==> src/rtl/seq_scan_ctrl_if.sv <==
// Stream, job-control and status bundle for seq_scan_ctrl.
// Signal prefixes are from the controller's point of view (slave modport).
interface seq_scan_ctrl_if #(
    parameter int unsigned PAT_W = 4,
    parameter int unsigned CNT_W = 8
);
    logic             i_start;
    logic [7:0]       i_num_bytes;
    logic [PAT_W-1:0] i_cfg_pattern;
    logic             i_cfg_overlap;
    logic [7:0]       i_in_data;
    logic             i_in_valid;
    logic             o_in_ready;
    logic             o_bit_out;
    logic             o_match;
    logic [CNT_W-1:0] o_match_cnt;
    logic             o_busy;
    logic             o_done;

    modport master (
        output i_start, i_num_bytes, i_cfg_pattern, i_cfg_overlap, i_in_data, i_in_valid,
        input  o_in_ready, o_bit_out, o_match, o_match_cnt, o_busy, o_done
    );

    modport slave (
        input  i_start, i_num_bytes, i_cfg_pattern, i_cfg_overlap, i_in_data, i_in_valid,
        output o_in_ready, o_bit_out, o_match, o_match_cnt, o_busy, o_done
    );
endinterface

==> src/rtl/seq_scan_ctrl.sv <==
// Byte-stream to bit-serial pattern scanner: loads bytes, shifts them MSB-first
// through a programmable Moore matcher, counts matches and flags job completion.
module seq_scan_ctrl #(
    parameter int unsigned PAT_W = 4,
    parameter int unsigned CNT_W = 8
) (
    input logic           clk,
    input logic           rst_n,
    seq_scan_ctrl_if.slave s_bus
);
    localparam int unsigned FILL_W = $clog2(PAT_W + 1);
    localparam logic [FILL_W-1:0] FILL_MAX = FILL_W'(PAT_W);

    typedef enum logic [1:0] {StIdle, StLoad, StShift, StDone} state_e;

    state_e             r_state;
    state_e             w_state_nxt;
    logic [7:0]         r_shift;
    logic [2:0]         r_bit_cnt;
    logic [7:0]         r_bytes_left;
    logic [PAT_W-1:0]   r_pat;
    logic               r_ovl;
    logic [PAT_W-1:0]   r_win;
    logic [FILL_W-1:0]  r_fill;
    logic [CNT_W-1:0]   r_cnt;
    logic               r_match;

    logic               w_start_acc;
    logic               w_accept;
    logic               w_shifting;
    logic [PAT_W-1:0]   w_win_nxt;
    logic [FILL_W-1:0]  w_fill_nxt;
    logic               w_hit;

    assign w_start_acc = (r_state == StIdle) && s_bus.i_start;
    assign w_accept    = (r_state == StLoad) && s_bus.i_in_valid;
    assign w_shifting  = (r_state == StShift);

    // Matcher looks at the window/fill as they will be after this edge.
    assign w_win_nxt  = {r_win[PAT_W-2:0], r_shift[7]};
    assign w_fill_nxt = (r_fill == FILL_MAX) ? FILL_MAX : r_fill + FILL_W'(1);
    assign w_hit      = w_shifting && (w_win_nxt == r_pat) && (w_fill_nxt == FILL_MAX);

    always_comb begin
        w_state_nxt = r_state;
        unique case (r_state)
            StIdle: begin
                if (s_bus.i_start) begin
                    w_state_nxt = (s_bus.i_num_bytes != 8'd0) ? StLoad : StDone;
                end
            end
            StLoad: begin
                if (s_bus.i_in_valid) w_state_nxt = StShift;
            end
            StShift: begin
                if (r_bit_cnt == 3'd7) begin
                    w_state_nxt = (r_bytes_left != 8'd0) ? StLoad : StDone;
                end
            end
            StDone:  w_state_nxt = StIdle;
            default: w_state_nxt = StIdle;
        endcase
    end

    always_ff @(posedge clk or negedge rst_n) begin
        if (!rst_n) begin
            r_state      <= StIdle;
            r_shift      <= '0;
            r_bit_cnt    <= '0;
            r_bytes_left <= '0;
            r_pat        <= '0;
            r_ovl        <= 1'b0;
            r_win        <= '0;
            r_fill       <= '0;
            r_cnt        <= '0;
            r_match      <= 1'b0;
        end else begin
            r_state <= w_state_nxt;
            r_match <= w_hit;
            if (w_start_acc) begin
                r_pat        <= s_bus.i_cfg_pattern;
                r_ovl        <= s_bus.i_cfg_overlap;
                r_bytes_left <= s_bus.i_num_bytes;
                r_cnt        <= '0;
                r_win        <= '0;
                r_fill       <= '0;
            end
            if (w_accept) begin
                r_shift      <= s_bus.i_in_data;
                r_bytes_left <= r_bytes_left - 8'd1;
                r_bit_cnt    <= '0;
            end
            if (w_shifting) begin
                r_shift   <= {r_shift[6:0], 1'b0};
                r_bit_cnt <= r_bit_cnt + 3'd1;
                r_win     <= w_win_nxt;
                // Non-overlapping mode must see a full fresh pattern after each hit.
                r_fill    <= (w_hit && !r_ovl) ? '0 : w_fill_nxt;
                if (w_hit && (r_cnt != '1)) r_cnt <= r_cnt + CNT_W'(1);
            end
        end
    end

    assign s_bus.o_in_ready  = (r_state == StLoad);
    assign s_bus.o_busy      = (r_state == StLoad) || (r_state == StShift);
    assign s_bus.o_done      = (r_state == StDone);
    assign s_bus.o_bit_out   = w_shifting && r_shift[7];
    assign s_bus.o_match     = r_match;
    assign s_bus.o_match_cnt = r_cnt;
endmodule

==> src/flat_wrapper.sv <==
// flat-port wrapper written by rule: the top's interface ports become plain ports
module seq_scan_ctrl_flat 
#(
    parameter int unsigned PAT_W = 4,
    parameter int unsigned CNT_W = 8
)
  (clk, rst_n, s_bus_i_start, s_bus_i_num_bytes, s_bus_i_cfg_pattern, s_bus_i_cfg_overlap, s_bus_i_in_data, s_bus_i_in_valid, s_bus_o_in_ready, s_bus_o_bit_out, s_bus_o_match, s_bus_o_match_cnt, s_bus_o_busy, s_bus_o_done);
  seq_scan_ctrl_if #(.PAT_W(PAT_W), .CNT_W(CNT_W)) s_bus_i ();
  input logic clk;
  input logic rst_n;
  input wire logic [$bits(s_bus_i.i_start)-1:0] s_bus_i_start;
  input wire logic [$bits(s_bus_i.i_num_bytes)-1:0] s_bus_i_num_bytes;
  input wire logic [$bits(s_bus_i.i_cfg_pattern)-1:0] s_bus_i_cfg_pattern;
  input wire logic [$bits(s_bus_i.i_cfg_overlap)-1:0] s_bus_i_cfg_overlap;
  input wire logic [$bits(s_bus_i.i_in_data)-1:0] s_bus_i_in_data;
  input wire logic [$bits(s_bus_i.i_in_valid)-1:0] s_bus_i_in_valid;
  output wire logic [$bits(s_bus_i.o_in_ready)-1:0] s_bus_o_in_ready;
  output wire logic [$bits(s_bus_i.o_bit_out)-1:0] s_bus_o_bit_out;
  output wire logic [$bits(s_bus_i.o_match)-1:0] s_bus_o_match;
  output wire logic [$bits(s_bus_i.o_match_cnt)-1:0] s_bus_o_match_cnt;
  output wire logic [$bits(s_bus_i.o_busy)-1:0] s_bus_o_busy;
  output wire logic [$bits(s_bus_i.o_done)-1:0] s_bus_o_done;
  assign s_bus_i.i_start = s_bus_i_start;
  assign s_bus_i.i_num_bytes = s_bus_i_num_bytes;
  assign s_bus_i.i_cfg_pattern = s_bus_i_cfg_pattern;
  assign s_bus_i.i_cfg_overlap = s_bus_i_cfg_overlap;
  assign s_bus_i.i_in_data = s_bus_i_in_data;
  assign s_bus_i.i_in_valid = s_bus_i_in_valid;
  assign s_bus_o_in_ready = s_bus_i.o_in_ready;
  assign s_bus_o_bit_out = s_bus_i.o_bit_out;
  assign s_bus_o_match = s_bus_i.o_match;
  assign s_bus_o_match_cnt = s_bus_i.o_match_cnt;
  assign s_bus_o_busy = s_bus_i.o_busy;
  assign s_bus_o_done = s_bus_i.o_done;
  seq_scan_ctrl #(.PAT_W(PAT_W), .CNT_W(CNT_W)) u_core (.clk(clk), .rst_n(rst_n), .s_bus(s_bus_i));
endmodule
==> config.mk <==
export PLATFORM = asap7
export DESIGN_NAME = seq_scan_ctrl_flat
export DESIGN_NICKNAME = d
export VERILOG_FILES = /design/src/rtl/seq_scan_ctrl_if.sv /design/src/rtl/seq_scan_ctrl.sv /design/src/flat_wrapper.sv
export SDC_FILE = /design/constraint.sdc
export NUM_CORES = 1
export LEC_CHECK = 0
export BUFFER_PORTS_ARGS = -buffer_cell BUFx4_ASAP7_75t_R
export CAP_MARGIN = 20
export CELL_PAD_IN_SITES_DETAIL_PLACEMENT = 1
export CELL_PAD_IN_SITES_GLOBAL_PLACEMENT = 1
export CORE_MARGIN = 1
export CORE_UTILIZATION = 40
export CORNER = TC
export DETAILED_ROUTE_END_ITERATION = 16
export PLACE_DENSITY_LB_ADDON = 0.08
export SETUP_SLACK_MARGIN = 15.0
export SLEW_MARGIN = 20
export SYNTH_ARGS = -nofsm -noshare
export SYNTH_HDL_FRONTEND = slang
export SYNTH_SLANG_ARGS = --single-unit
==> constraint.sdc <==
# times in ps, capacitances in fF
create_clock -name clk -period 647 [get_ports clk]
set_input_delay 129.4 -clock clk [delete_from_list [all_inputs] [get_ports clk]]
set_output_delay 129.4 -clock clk [all_outputs]
set_load 0.5 [all_outputs]
## Word level (Yosys, flattened, before mapping)

Cells that the tools add are included.

- Flip-flop bits (word level): 41
- Input bits: 25
- Output and inout port bits: 13
- Logic and storage cells: 62

- $add $sub $neg: 4
- Equal/unequal tests: 11
- Mux-type cells: 21
- Reductions and logical operators: 16

Operator list:

| kind | number |
|---|---|
| 2-to-1 mux 8 bit | 7 |
| 2-to-1 mux 3 bit | 8 |
| nonzero test 8 bit | 2 |
| 2-to-1 mux 2 bit | 5 |
| == test 3 bit, second input constant | 3 |
| adder 8 x 1 -> 8 bit, second input constant | 1 |
| != test 8 bit, second input constant | 1 |
| one-hot mux 2 bit (4 select lines) | 1 |
| subtractor 8 x 1 -> 8 bit, second input constant | 1 |
| logical AND 1 bit | 7 |
| adder 3 x 1 -> 3 bit, second input constant | 2 |
| != test 2 bit, second input constant | 3 |
| nonzero test 2 bit | 3 |
| == test 2 bit, second input constant | 2 |
| == test 4 bit | 1 |
| AND reduction 3 bit | 1 |
| == test 2 x 1 -> 1 bit, second input constant | 1 |
| zero test 2 bit | 1 |
| zero test 1 bit | 1 |
| logical OR 1 bit | 1 |

## Longest topological paths before layout

Gate-level depths: netlist of the first run.

- Depth in word-level cells: 7
- Depth in mapped cells: 6
- Gate-level depth less buffers: 5

## Least setup slack after synthesis of the first run

OpenSTA, ideal clock, no wires.

- Path type: flip-flop to output port
- Start point: reg u_core.r_state[0]
- End point: out s_bus_o_busy
- Arrival: 191.8 ps
- Required time: 517.6 ps
- Path slack: 325.8 ps
- Cell stages (with the launch flop): 5
- Buffers on the path: 2
- Cell sequence: DFFASRHQNx1 BUFx2 AND2x2 BUFx2 OR2x2

- Word-level cells in the longest chain between the ends: 2
- Elaborated cells on any way between the ends: 3

Ends and longest elaborated chain:

| item | line | text |
|---|---|---|
| from (decl) | seq_scan_ctrl.sv:16 | `state_e r_state;` |
| from (signal assigned) | seq_scan_ctrl.sv:67 | `r_state <= StIdle;` |
| from (signal assigned) | seq_scan_ctrl.sv:78 | `r_state <= w_state_nxt;` |
| == test 2 x 1 -> 1 bit or == test 2 bit (tied branches) | seq_scan_ctrl.sv:105 | `assign s_bus.o_busy = (r_state == StLoad) \|\| (r_state == StShift);` |
| logical OR 1 bit * | seq_scan_ctrl.sv:105 |  |
| to (decl) | flat_wrapper.sv:21 | `output wire logic [$bits(s_bus_i.o_busy)-1:0] s_bus_o_busy;` |

Every way passes the cells marked *; elsewhere a longest branch is shown, timed or not.

## Final worst setup path of the first run

- Start point: reg u_core.r_state[1]
- End point: out s_bus_o_bit_out

- Word-level cells in the longest chain between the ends: 2

Ends and longest elaborated chain:

| item | line | text |
|---|---|---|
| == test 2 bit | seq_scan_ctrl.sv:37 | `assign w_shifting = (r_state == StShift);` |
| logical AND 1 bit | seq_scan_ctrl.sv:107 | `assign s_bus.o_bit_out = w_shifting && r_shift[7];` |
| to (decl) | flat_wrapper.sv:18 | `output wire logic [$bits(s_bus_i.o_bit_out)-1:0] s_bus_o_bit_out;` |

No other way between the ends.

==> impl_metrics.tcl, run 1 <==
set metrics [dict create \
    report.final.setup_viol 0 \
    delay_of_the_slowest_critical_path_stage_ps 94 \
    multiInputGateArea_um2 15.18 \
    totalWireLength_um 674 \
    detailroute.via_count 2407 \
    postCtsSetupBuffers 0 \
    pin_count 38 \
    holdBufCountCts 0 \
    clock_power_share_pct 12.5 \
    synthMostInstantiatedCell "DFFASRHQNx1" \
    fin_skew_ps 5.191 \
    ys_seq_area_share_pct 46.73 \
    timing.critical_path.to_type "output port" \
    timing.setup.critical_path_class "flop to output port" \
    mappedNetlistArea_um2 33.26 \
    rsz0062_at_grt "no" \
    critical_path_buf_inv_count 2 \
    tritoncts "built" \
    max-clock-path-buffers 2 \
    fin_crit_sh_pct 65.76 \
    gp_congestion 0.5215 \
    via_count_of_the_first_global_routing_pass 2421 \
    num-nets-final 336 \
    drtPass1Iterations 3 \
    placeableCoreArea_um2 80.83 \
    grt_max_degree 42 \
    grt_overflow_total 0 \
    achievable-frequency_mhz 2350 \
    synthArstFlopShare_pct 100.0 \
    grt_usage_pct 7.174 \
    final-hold-violation-count 0 \
    drc_errors 0 \
    yosys-top-cells-area "DFFASRHQNx1 (47%), AO21x1 (7.1%), INVx1 (4.9%)" \
    status "completed" \
    crit_arrival_ps 296 \
    n_antenna_cell 0 \
    worstPathCellList "INVx3 -> NAND2x1 -> NOR2x1 -> BUFx4" \
    clock-sinks 41 \
    ctsHtreeMaxLevel 2 \
    clock-root-buffer "BUFx2" \
    dp_hpwl_um 498.5 \
    synth-seq-cells 41 \
    die_x_um 11.12 \
    sequentialPowerShare_pct 40.7 \
    yosys_warnings 1 \
    cp_top_family "flip-flops" \
    worst_slew_pin_slew_ps 203.2 \
    clock_latency_ps 55 \
    grt_first_pass_wirelength_um 1149 \
    worst_hold_path_type "flop to flop" \
    start_util_pct 41.14 \
    tns_setup_ps 0 \
    power_switching_w 0.0001319 \
    fp.dieArea_um2 123.6 \
    post_drt_wl_per_cell_um 1.783 \
    fillCellCount 577 \
    final_period_minus_worst_setup_slack_ps 425.4 \
    switching_share_pct 39.49 \
    yosys.area.top_type_share_pct 46.73 \
    postSynth.topFlopCell "DFFASRHQNx1" \
    average_cell_area_after_synthesis_um2 0.1403 \
    timing.critical_path.fanout_max 12 \
    initialDrtViolationCount 62 \
    ant_nets 0 \
    dp_cells 370 \
    die-height_um 11.12 \
    area_delta_synth_final_pct 22.14 \
    detail_route.vias_per_cell 6.368 \
    leakagePower_nw 27.87 \
    timing.critical_path.required_ps 518 \
    post_route_cells_drive_above_1_share_pct 27.24 \
    rows 33 \
    critical_path.startpoint_type "flop" \
    layout.cells.non_filler 378 \
    drv_slew 0 \
    numCtsBuffers 5 \
    port_buffers 37 \
    powerDensity_nw_per_um2 8220 \
    synth.distinct_cells 29 \
    synth_top_cell_by_area "DFFASRHQNx1" \
    netlist_instances 237 \
    maxCapViolations 0 \
    power.combinational.fraction_pct 46.8 \
    post_cts_resize_count 0 \
    layout.area.seq_um2 15.54 \
    p_int_w 0.0002020 \
    slew-limit-headroom_pct 36.51 \
    max-vdd-ir-drop_uv 1839 \
    cts.clk_slew.worst_paths_ps 40 \
    synth_common_cells "DFFASRHQNx1 (41), INVx1 (37), AO21x1 (27), AND3x1 (12), NAND2x1 (12)" \
    worst_path_max_delay_cell "DFFASRHQNx1" \
]
## kinds of logic (layout without fill, tap and decap cells)
kind of cell	Yosys count	after routing	synth area share, %
simple gates	70	70	19.03
buf+inv	48	83	7.497
flops	41	41	46.73
other cells	1	41	0.1315
compound gates	69	69	22.75
xor+xnor	8	8	3.858
## cell type report
type	count	share of cell area, %
well taps	66	4.738
multi-input cells	147	37.37
clock buffers	6	1.400
tie cells	41	4.415
flip-flops and latches	41	38.26
inverters	38	4.164
clock inverters	2	0.3589
repair buffers	37	9.296
## worst reg2reg max path: stages (launching register included)
cell	delay, ps
DFFASRHQNx1	102
INVx1	45
AND3x1	109
NAND2x1	27
OA211x2	44
AOI21x1	14
## routing by layer
metal  share of wire (%)  track usage [%]  routed length, um
M5                   3.6            2.137                 24
M3                    49            14.43                333
M2                    41            16.13                274
M4                   6.1            2.319                 41
M6                     0                0                  0
M7                     0                0                  0
## flip-flops by register name, summed over array words and instances, names as in the netlist
signal                    count
u_core.r_win                  3
u_core.s_bus.o_match          1
u_core.r_pat                  4
u_core.r_ovl                  1
u_core.r_state                2
u_core.r_shift                8
u_core.r_bytes_left           8
u_core.r_fill                 3
u_core.s_bus.o_match_cnt      8
u_core.r_bit_cnt              3
## power groups by stage
stage | Combinational, W | Clock [W] | Sequential [W]
final | 0.000156 | 0.0000417 | 0.000136
after floorplan | 0.000144 | 0 | 0.000128
after global placement | 0.000155 | 0 | 0.000138
after detailed placement | 0.000157 | 0 | 0.000138
after global routing | 0.000165 | 0.0000452 | 0.000139
after CTS | 0.000157 | 0.0000430 | 0.000136
## path summary, 6_finish.rpt
check	from	end	slack, ps	cells after the start
worst max-delay path	u_core.r_state[1]	s_bus_o_bit_out	222	4
worst min-delay path	u_core.r_shift[5]	u_core.r_shift[6]	51	1
worst max register to register	u_core.r_state[0]	u_core.r_shift[1]	288	5
worst min register to register	u_core.r_shift[5]	u_core.r_shift[6]	51	1
max in group asynchronous	rst_n	u_core.s_bus.o_match_cnt[4]	531	1
min in group asynchronous	rst_n	u_core.r_shift[4]	81	1
## cells in the final DEF (no fill, tap or decap), types with 10 or more instances in the layout
master / synthesis / layout
TIEHIx1: 1 / 41
AND3x1: 12 / 12
INVx1: 37 / 37
BUFx4: 0 / 37
AND2x2: 10 / 10
OR3x1: 11 / 11
NOR2x1: 10 / 10
NAND2x1: 12 / 12
DFFASRHQNx1: 41 / 41
AO21x1: 27 / 27
## stage by stage
step	hold WS [ps]	util, %	area, um^2	power [W]	worst slack (ps)
CTS	51.42	50.25	40.62	0.0003360	217.1
finish	51.10	50.25	40.62	0.0003339	221.6
detailed placement	57.84	49.37	39.91	0.0002951	283.8
global placement	56.74	49.37	39.91	0.0002927	287.3
floorplan	55.05	-	35.01	0.0002720	325.8
global route	54.07	50.25	40.62	0.0003490	203.1
(Power assumes the default switching activity.)
==> inputs of run 2 (changes only) <==
- clock period: 647 -> 420 ps (I/O delays scaled with it)
==> impl_metrics.tcl, run 2 (synthesized netlist as in run 1, its figures left out) <==
set metrics [dict create \
    report.final.setup_viol 0 \
    rows 33 \
    start_util_pct 41.14 \
    drc_errors 0 \
    post-route-worst-setup-slack_ps 41.86 \
    timing.setup.critical_path_class "flop to output port" \
    maxCapViolations 0 \
    clock-root-buffer "BUFx2" \
    n_antenna_cell 0 \
    m4WireLength_um 47 \
    power_switching_w 0.0002021 \
    powerDensity_nw_per_um2 12640 \
    clock_latency_ps 55 \
    fin_skew_ps 5.976 \
    post_cts_resize_count 0 \
    timing.rr.start "u_core.r_state[0]" \
    final_cell_mix "DFFASRHQNx1 (41), TIEHIx1 (41), INVx1 (37), BUFx4 (37), AO21x1 (27)" \
    port_buffers 37 \
    rsz0062_at_grt "no" \
    switching_share_pct 39.19 \
    pin_count 38 \
    placement.setup.worst_slack_ps 111.2 \
    die-height_um 11.12 \
    worstRegToRegCells 6 \
    fp.dieArea_um2 123.6 \
    placeableCoreArea_um2 80.83 \
    wire_length_on_m3_um 332 \
    final_period_minus_worst_setup_slack_ps 378.1 \
    power.combinational.fraction_pct 48.1 \
    status "completed" \
    timing.critical_path.fanout_max 12 \
    max-vdd-ir-drop_uv 2928 \
    leakagePower_nw 28.13 \
    post_route_cells_drive_above_1_share_pct 27.71 \
    cts.clk_slew.worst_paths_ps 41 \
    area_delta_synth_final_pct 22.67 \
    multiInputGateArea_um2 15.18 \
    timing.critical_path.required_ps 336 \
    detailroute.via_count 2418 \
    num-nets-final 338 \
    drtPass1Iterations 4 \
    fin_crit_sh_pct 90.03 \
    wl_m2_um 263 \
    numCtsBuffers 5 \
    slew-limit-headroom_pct 48.30 \
    critical_path.startpoint_type "flop" \
    timing.critical_path.to_type "output port" \
    sequentialPowerShare_pct 39.6 \
    ctsHtreeMaxLevel 2 \
    post-route-util_pct 50.47 \
    postCtsSetupBuffers 0 \
    dp_hpwl_um 497.7 \
    die_x_um 11.12 \
    drv_slew 0 \
    p_int_w 0.0003136 \
    worst_slew_pin_slew_ps 165.4 \
    worst_hold_path_type "input port to async pin" \
    layout.area.seq_um2 15.54 \
    achievable-frequency_mhz 2645 \
    ant_nets 0 \
    grt_overflow_total 0 \
    tritoncts "built" \
    max-clock-path-buffers 2 \
    gp_congestion 0.5074 \
    totalWireLength_um 662 \
    clock_power_share_pct 12.3 \
    timing.reg2reg.setup_slack_ps 105 \
    grt_usage_pct 6.868 \
    holdBufCountCts 0 \
    detail_route.vias_per_cell 6.363 \
    final-hold-violation-count 0 \
    clock-sinks 41 \
    tns_setup_ps 0 \
    critical_path.reg2reg.endpoint "u_core.r_bytes_left[5]" \
    critPathLaunch "u_core.r_state[1]" \
    fillCellCount 569 \
    grt_max_degree 42 \
    crit_arrival_ps 294 \
    grt_first_pass_wirelength_um 1093 \
    post_drt_wl_per_cell_um 1.742 \
    via_count_of_the_first_global_routing_pass 2327 \
    initialDrtViolationCount 68 \
]
## run 2: worst max-delay path, cell delays in order, from the launching register on
cell and delay, ps:
DFFASRHQNx1 94, INVx3 28, NAND2x1 55, NOR2x1 27, BUFx4 32
## run 2: cell type report
class	instances	area share, %
Tap cell	66	4.718
Inverter	38	4.146
Timing Repair Buffer	39	9.685
Clock buffer	6	1.394
Multi-Input combinational cell	147	37.21
Sequential cell	41	38.10
Clock inverter	2	0.3574
Tie cell	41	4.396
## run 2: per-layer routing
metal	up-vias	share of wire [%]	GRT usage, %
M1	927	-	-
M5	0	2.9	2.001
M4	23	7.1	2.057
M7	-	0	0
M6	0	0	0
M3	110	50	13.58
M2	1358	40	15.96
## run 2: power groups by stage
stage          clock network, W  registers (W)  logic, W
4_1_cts               0.0000648       0.000204  0.000250
2_1_floorplan                 0       0.000197  0.000222
6_report              0.0000633       0.000204  0.000248
5_1_grt               0.0000679       0.000208  0.000263
3_3_place_gp                  0       0.000207  0.000247
3_5_place_dp                  0       0.000208  0.000249
## run 2: how the worst max path moves through the flow
stage	to	slack, ps	depth (start not counted)
finish	s_bus_o_bit_out	42	4
floorplan	s_bus_o_busy	144	4
global route	s_bus_o_bit_out	28	4
global placement	s_bus_o_bit_out	113	4
CTS	s_bus_o_bit_out	42	4
detailed placement	s_bus_o_bit_out	111	4
## run 2: through the flow
step / power, W / hold WS, ps / instance area, um^2 / cells
floorplan: 0.0004190 / 55.05 / 35.01 / 277
global placement: 0.0004542 / 57.12 / 40.08 / 372
detailed placement: 0.0004570 / 57.90 / 40.08 / 372
CTS: 0.0005186 / 41.43 / 40.79 / 380
global route: 0.0005387 / 37.94 / 40.79 / 380
finish: 0.0005158 / 39.86 / 40.79 / 380
==> inputs of run 3 (changes only) <==
- CORE_MARGIN: 1 -> 0.5
==> impl_metrics.tcl, run 3 (synthesized netlist as in run 1, its figures left out) <==
set metrics [dict create \
    status "completed" \
    postCtsSetupBuffers 0 \
    timing.setup.critical_path_class "flop to output port" \
    detail_route.vias_per_cell 6.318 \
    cts.clk_slew.worst_paths_ps 40 \
    worstRegToRegCells 6 \
    dp_hpwl_um 463.2 \
    grt_first_pass_wirelength_um 1049 \
    grt_overflow_total 0 \
    achievable-frequency_mhz 2664 \
    ctsHtreeMaxLevel 2 \
    powerDensity_nw_per_um2 12580 \
    drc_errors 0 \
    tritoncts "built" \
    tns_setup_ps 0 \
    drv_slew 0 \
    rsz0062_at_grt "no" \
    clock-root-buffer "BUFx2" \
    die_x_um 10.12 \
    pin_count 38 \
    post_cts_resize_count 0 \
    worst_slew_pin_slew_ps 166.8 \
    rows 33 \
    worstPathCellList "INVx3 -> AND2x2 -> OR2x2 -> BUFx4" \
    area_delta_synth_final_pct 22.67 \
    fin_skew_ps 5.834 \
    max-vdd-ir-drop_uv 2901 \
    layout.cells.non_filler 380 \
    maxCapViolations 0 \
    start_util_pct 41.14 \
    num-nets-final 338 \
    timing.critical_path.to_type "output port" \
    grt_usage_pct 8.139 \
    totalWireLength_um 613 \
    final_period_minus_worst_setup_slack_ps 375.4 \
    timing.critical_path.fanout_max 17 \
    slew-limit-headroom_pct 47.87 \
    delay_of_the_slowest_critical_path_stage_ps 95 \
    placeableCoreArea_um2 80.83 \
    leakagePower_nw 28.13 \
    fp.dieArea_um2 102.4 \
    gp_congestion 0.5233 \
    post_drt_wl_per_cell_um 1.613 \
    worst_path_max_delay_cell "DFFASRHQNx1" \
    initialDrtViolationCount 42 \
    cp_top_family "flip-flops" \
    worst_hold_path_type "input port to async pin" \
    layout.area.seq_um2 15.54 \
    die-height_um 10.12 \
    drtPass1Iterations 3 \
    port_buffers 37 \
    clock-sinks 41 \
    critical_path.startpoint_type "flop" \
    max-clock-path-buffers 2 \
    numCtsBuffers 5 \
    dp_cells 372 \
    final-hold-violation-count 0 \
    timing.critical_path.required_ps 336 \
    ant_nets 0 \
    n_antenna_cell 0 \
    final_cell_mix "DFFASRHQNx1 (41), TIEHIx1 (41), INVx1 (37), BUFx4 (37), AO21x1 (27)" \
    post-route-worst-setup-slack_ps 44.58 \
    fin_crit_sh_pct 89.39 \
    multiInputGateArea_um2 15.18 \
    crit_arrival_ps 291 \
    holdBufCountCts 0 \
    fillCellCount 578 \
    grt_max_degree 42 \
    placement.setup.worst_slack_ps 110.3 \
    report.final.setup_viol 0 \
    clock_latency_ps 55 \
    critical_path_buf_inv_count 2 \
    post_route_cells_drive_above_1_share_pct 27.71 \
    cp.depth 4 \
    via_count_of_the_first_global_routing_pass 2332 \
    detailroute.via_count 2401 \
]
## run 3: cell counts in the layout (fill, tap and decap cells not counted)
Identical to the previous run, type by type.
## run 3: area by class of cell
type / instances / area share [%]
multi-input cells: 147 / 37.21
well taps: 66 / 4.718
clock inverters: 2 / 0.3574
inverters: 38 / 4.146
repair buffers: 39 / 9.685
tie cells: 41 / 4.396
flip-flops and latches: 41 / 38.10
clock buffers: 6 / 1.394
## run 3: worst paths after layout
path | end | startpoint | slack (ps)
worst max register to register | u_core.r_bytes_left[4] | u_core.r_state[0] | 107
max in group asynchronous | u_core.r_win[0] | rst_n | 343
worst max-delay path | s_bus_o_busy | u_core.r_state[1] | 45
min in group clk | u_core.r_pat[3] | s_bus_i_cfg_pattern[3] | 48
worst min register to register | u_core.r_shift[6] | u_core.r_shift[5] | 54
worst min-delay path | u_core.r_shift[6] | rst_n | 34
## run 3: routing by layer
layer / wire length [um] / GRT usage [%] / up-vias / part of all wire (%)
M7: 0 / 0 / - / 0
M6: 0 / 0 / 0 / 0
M5: 18 / 2.446 / 0 / 2.9
M4: 34 / 2.233 / 27 / 5.5
M3: 305 / 16.53 / 90 / 50
M2: 254 / 18.58 / 1357 / 41
M1: - / - / 927 / -
## run 3: power breakdown
part	internal (W)	switching, W	total (W)
sequential	0.000161	0.0000422	0.000203
combinational	0.000129	0.000118	0.000247
clock	0.0000241	0.0000391	0.0000632
## run 3: through the flow
step | utilization (%) | instance area (um^2) | power (W) | hold slack (ps)
floorplan | - | 35.01 | 0.0004190 | 55.05
global placement | 49.59 | 40.08 | 0.0004539 | 56.74
detailed placement | 49.59 | 40.08 | 0.0004557 | 57.19
CTS | 50.47 | 40.79 | 0.0005175 | 40.28
global route | 50.47 | 40.79 | 0.0005371 | 36.46
finish | 50.47 | 40.79 | 0.0005133 | 34.29
## run 3: worst register-to-register path: cells and delay by family, from the launching register on
kind / cells / stage delay (ps)
simple gates: 1 / 72
compound gates: 2 / 51
buf+inv: 3 / 110
flops: 1 / 63
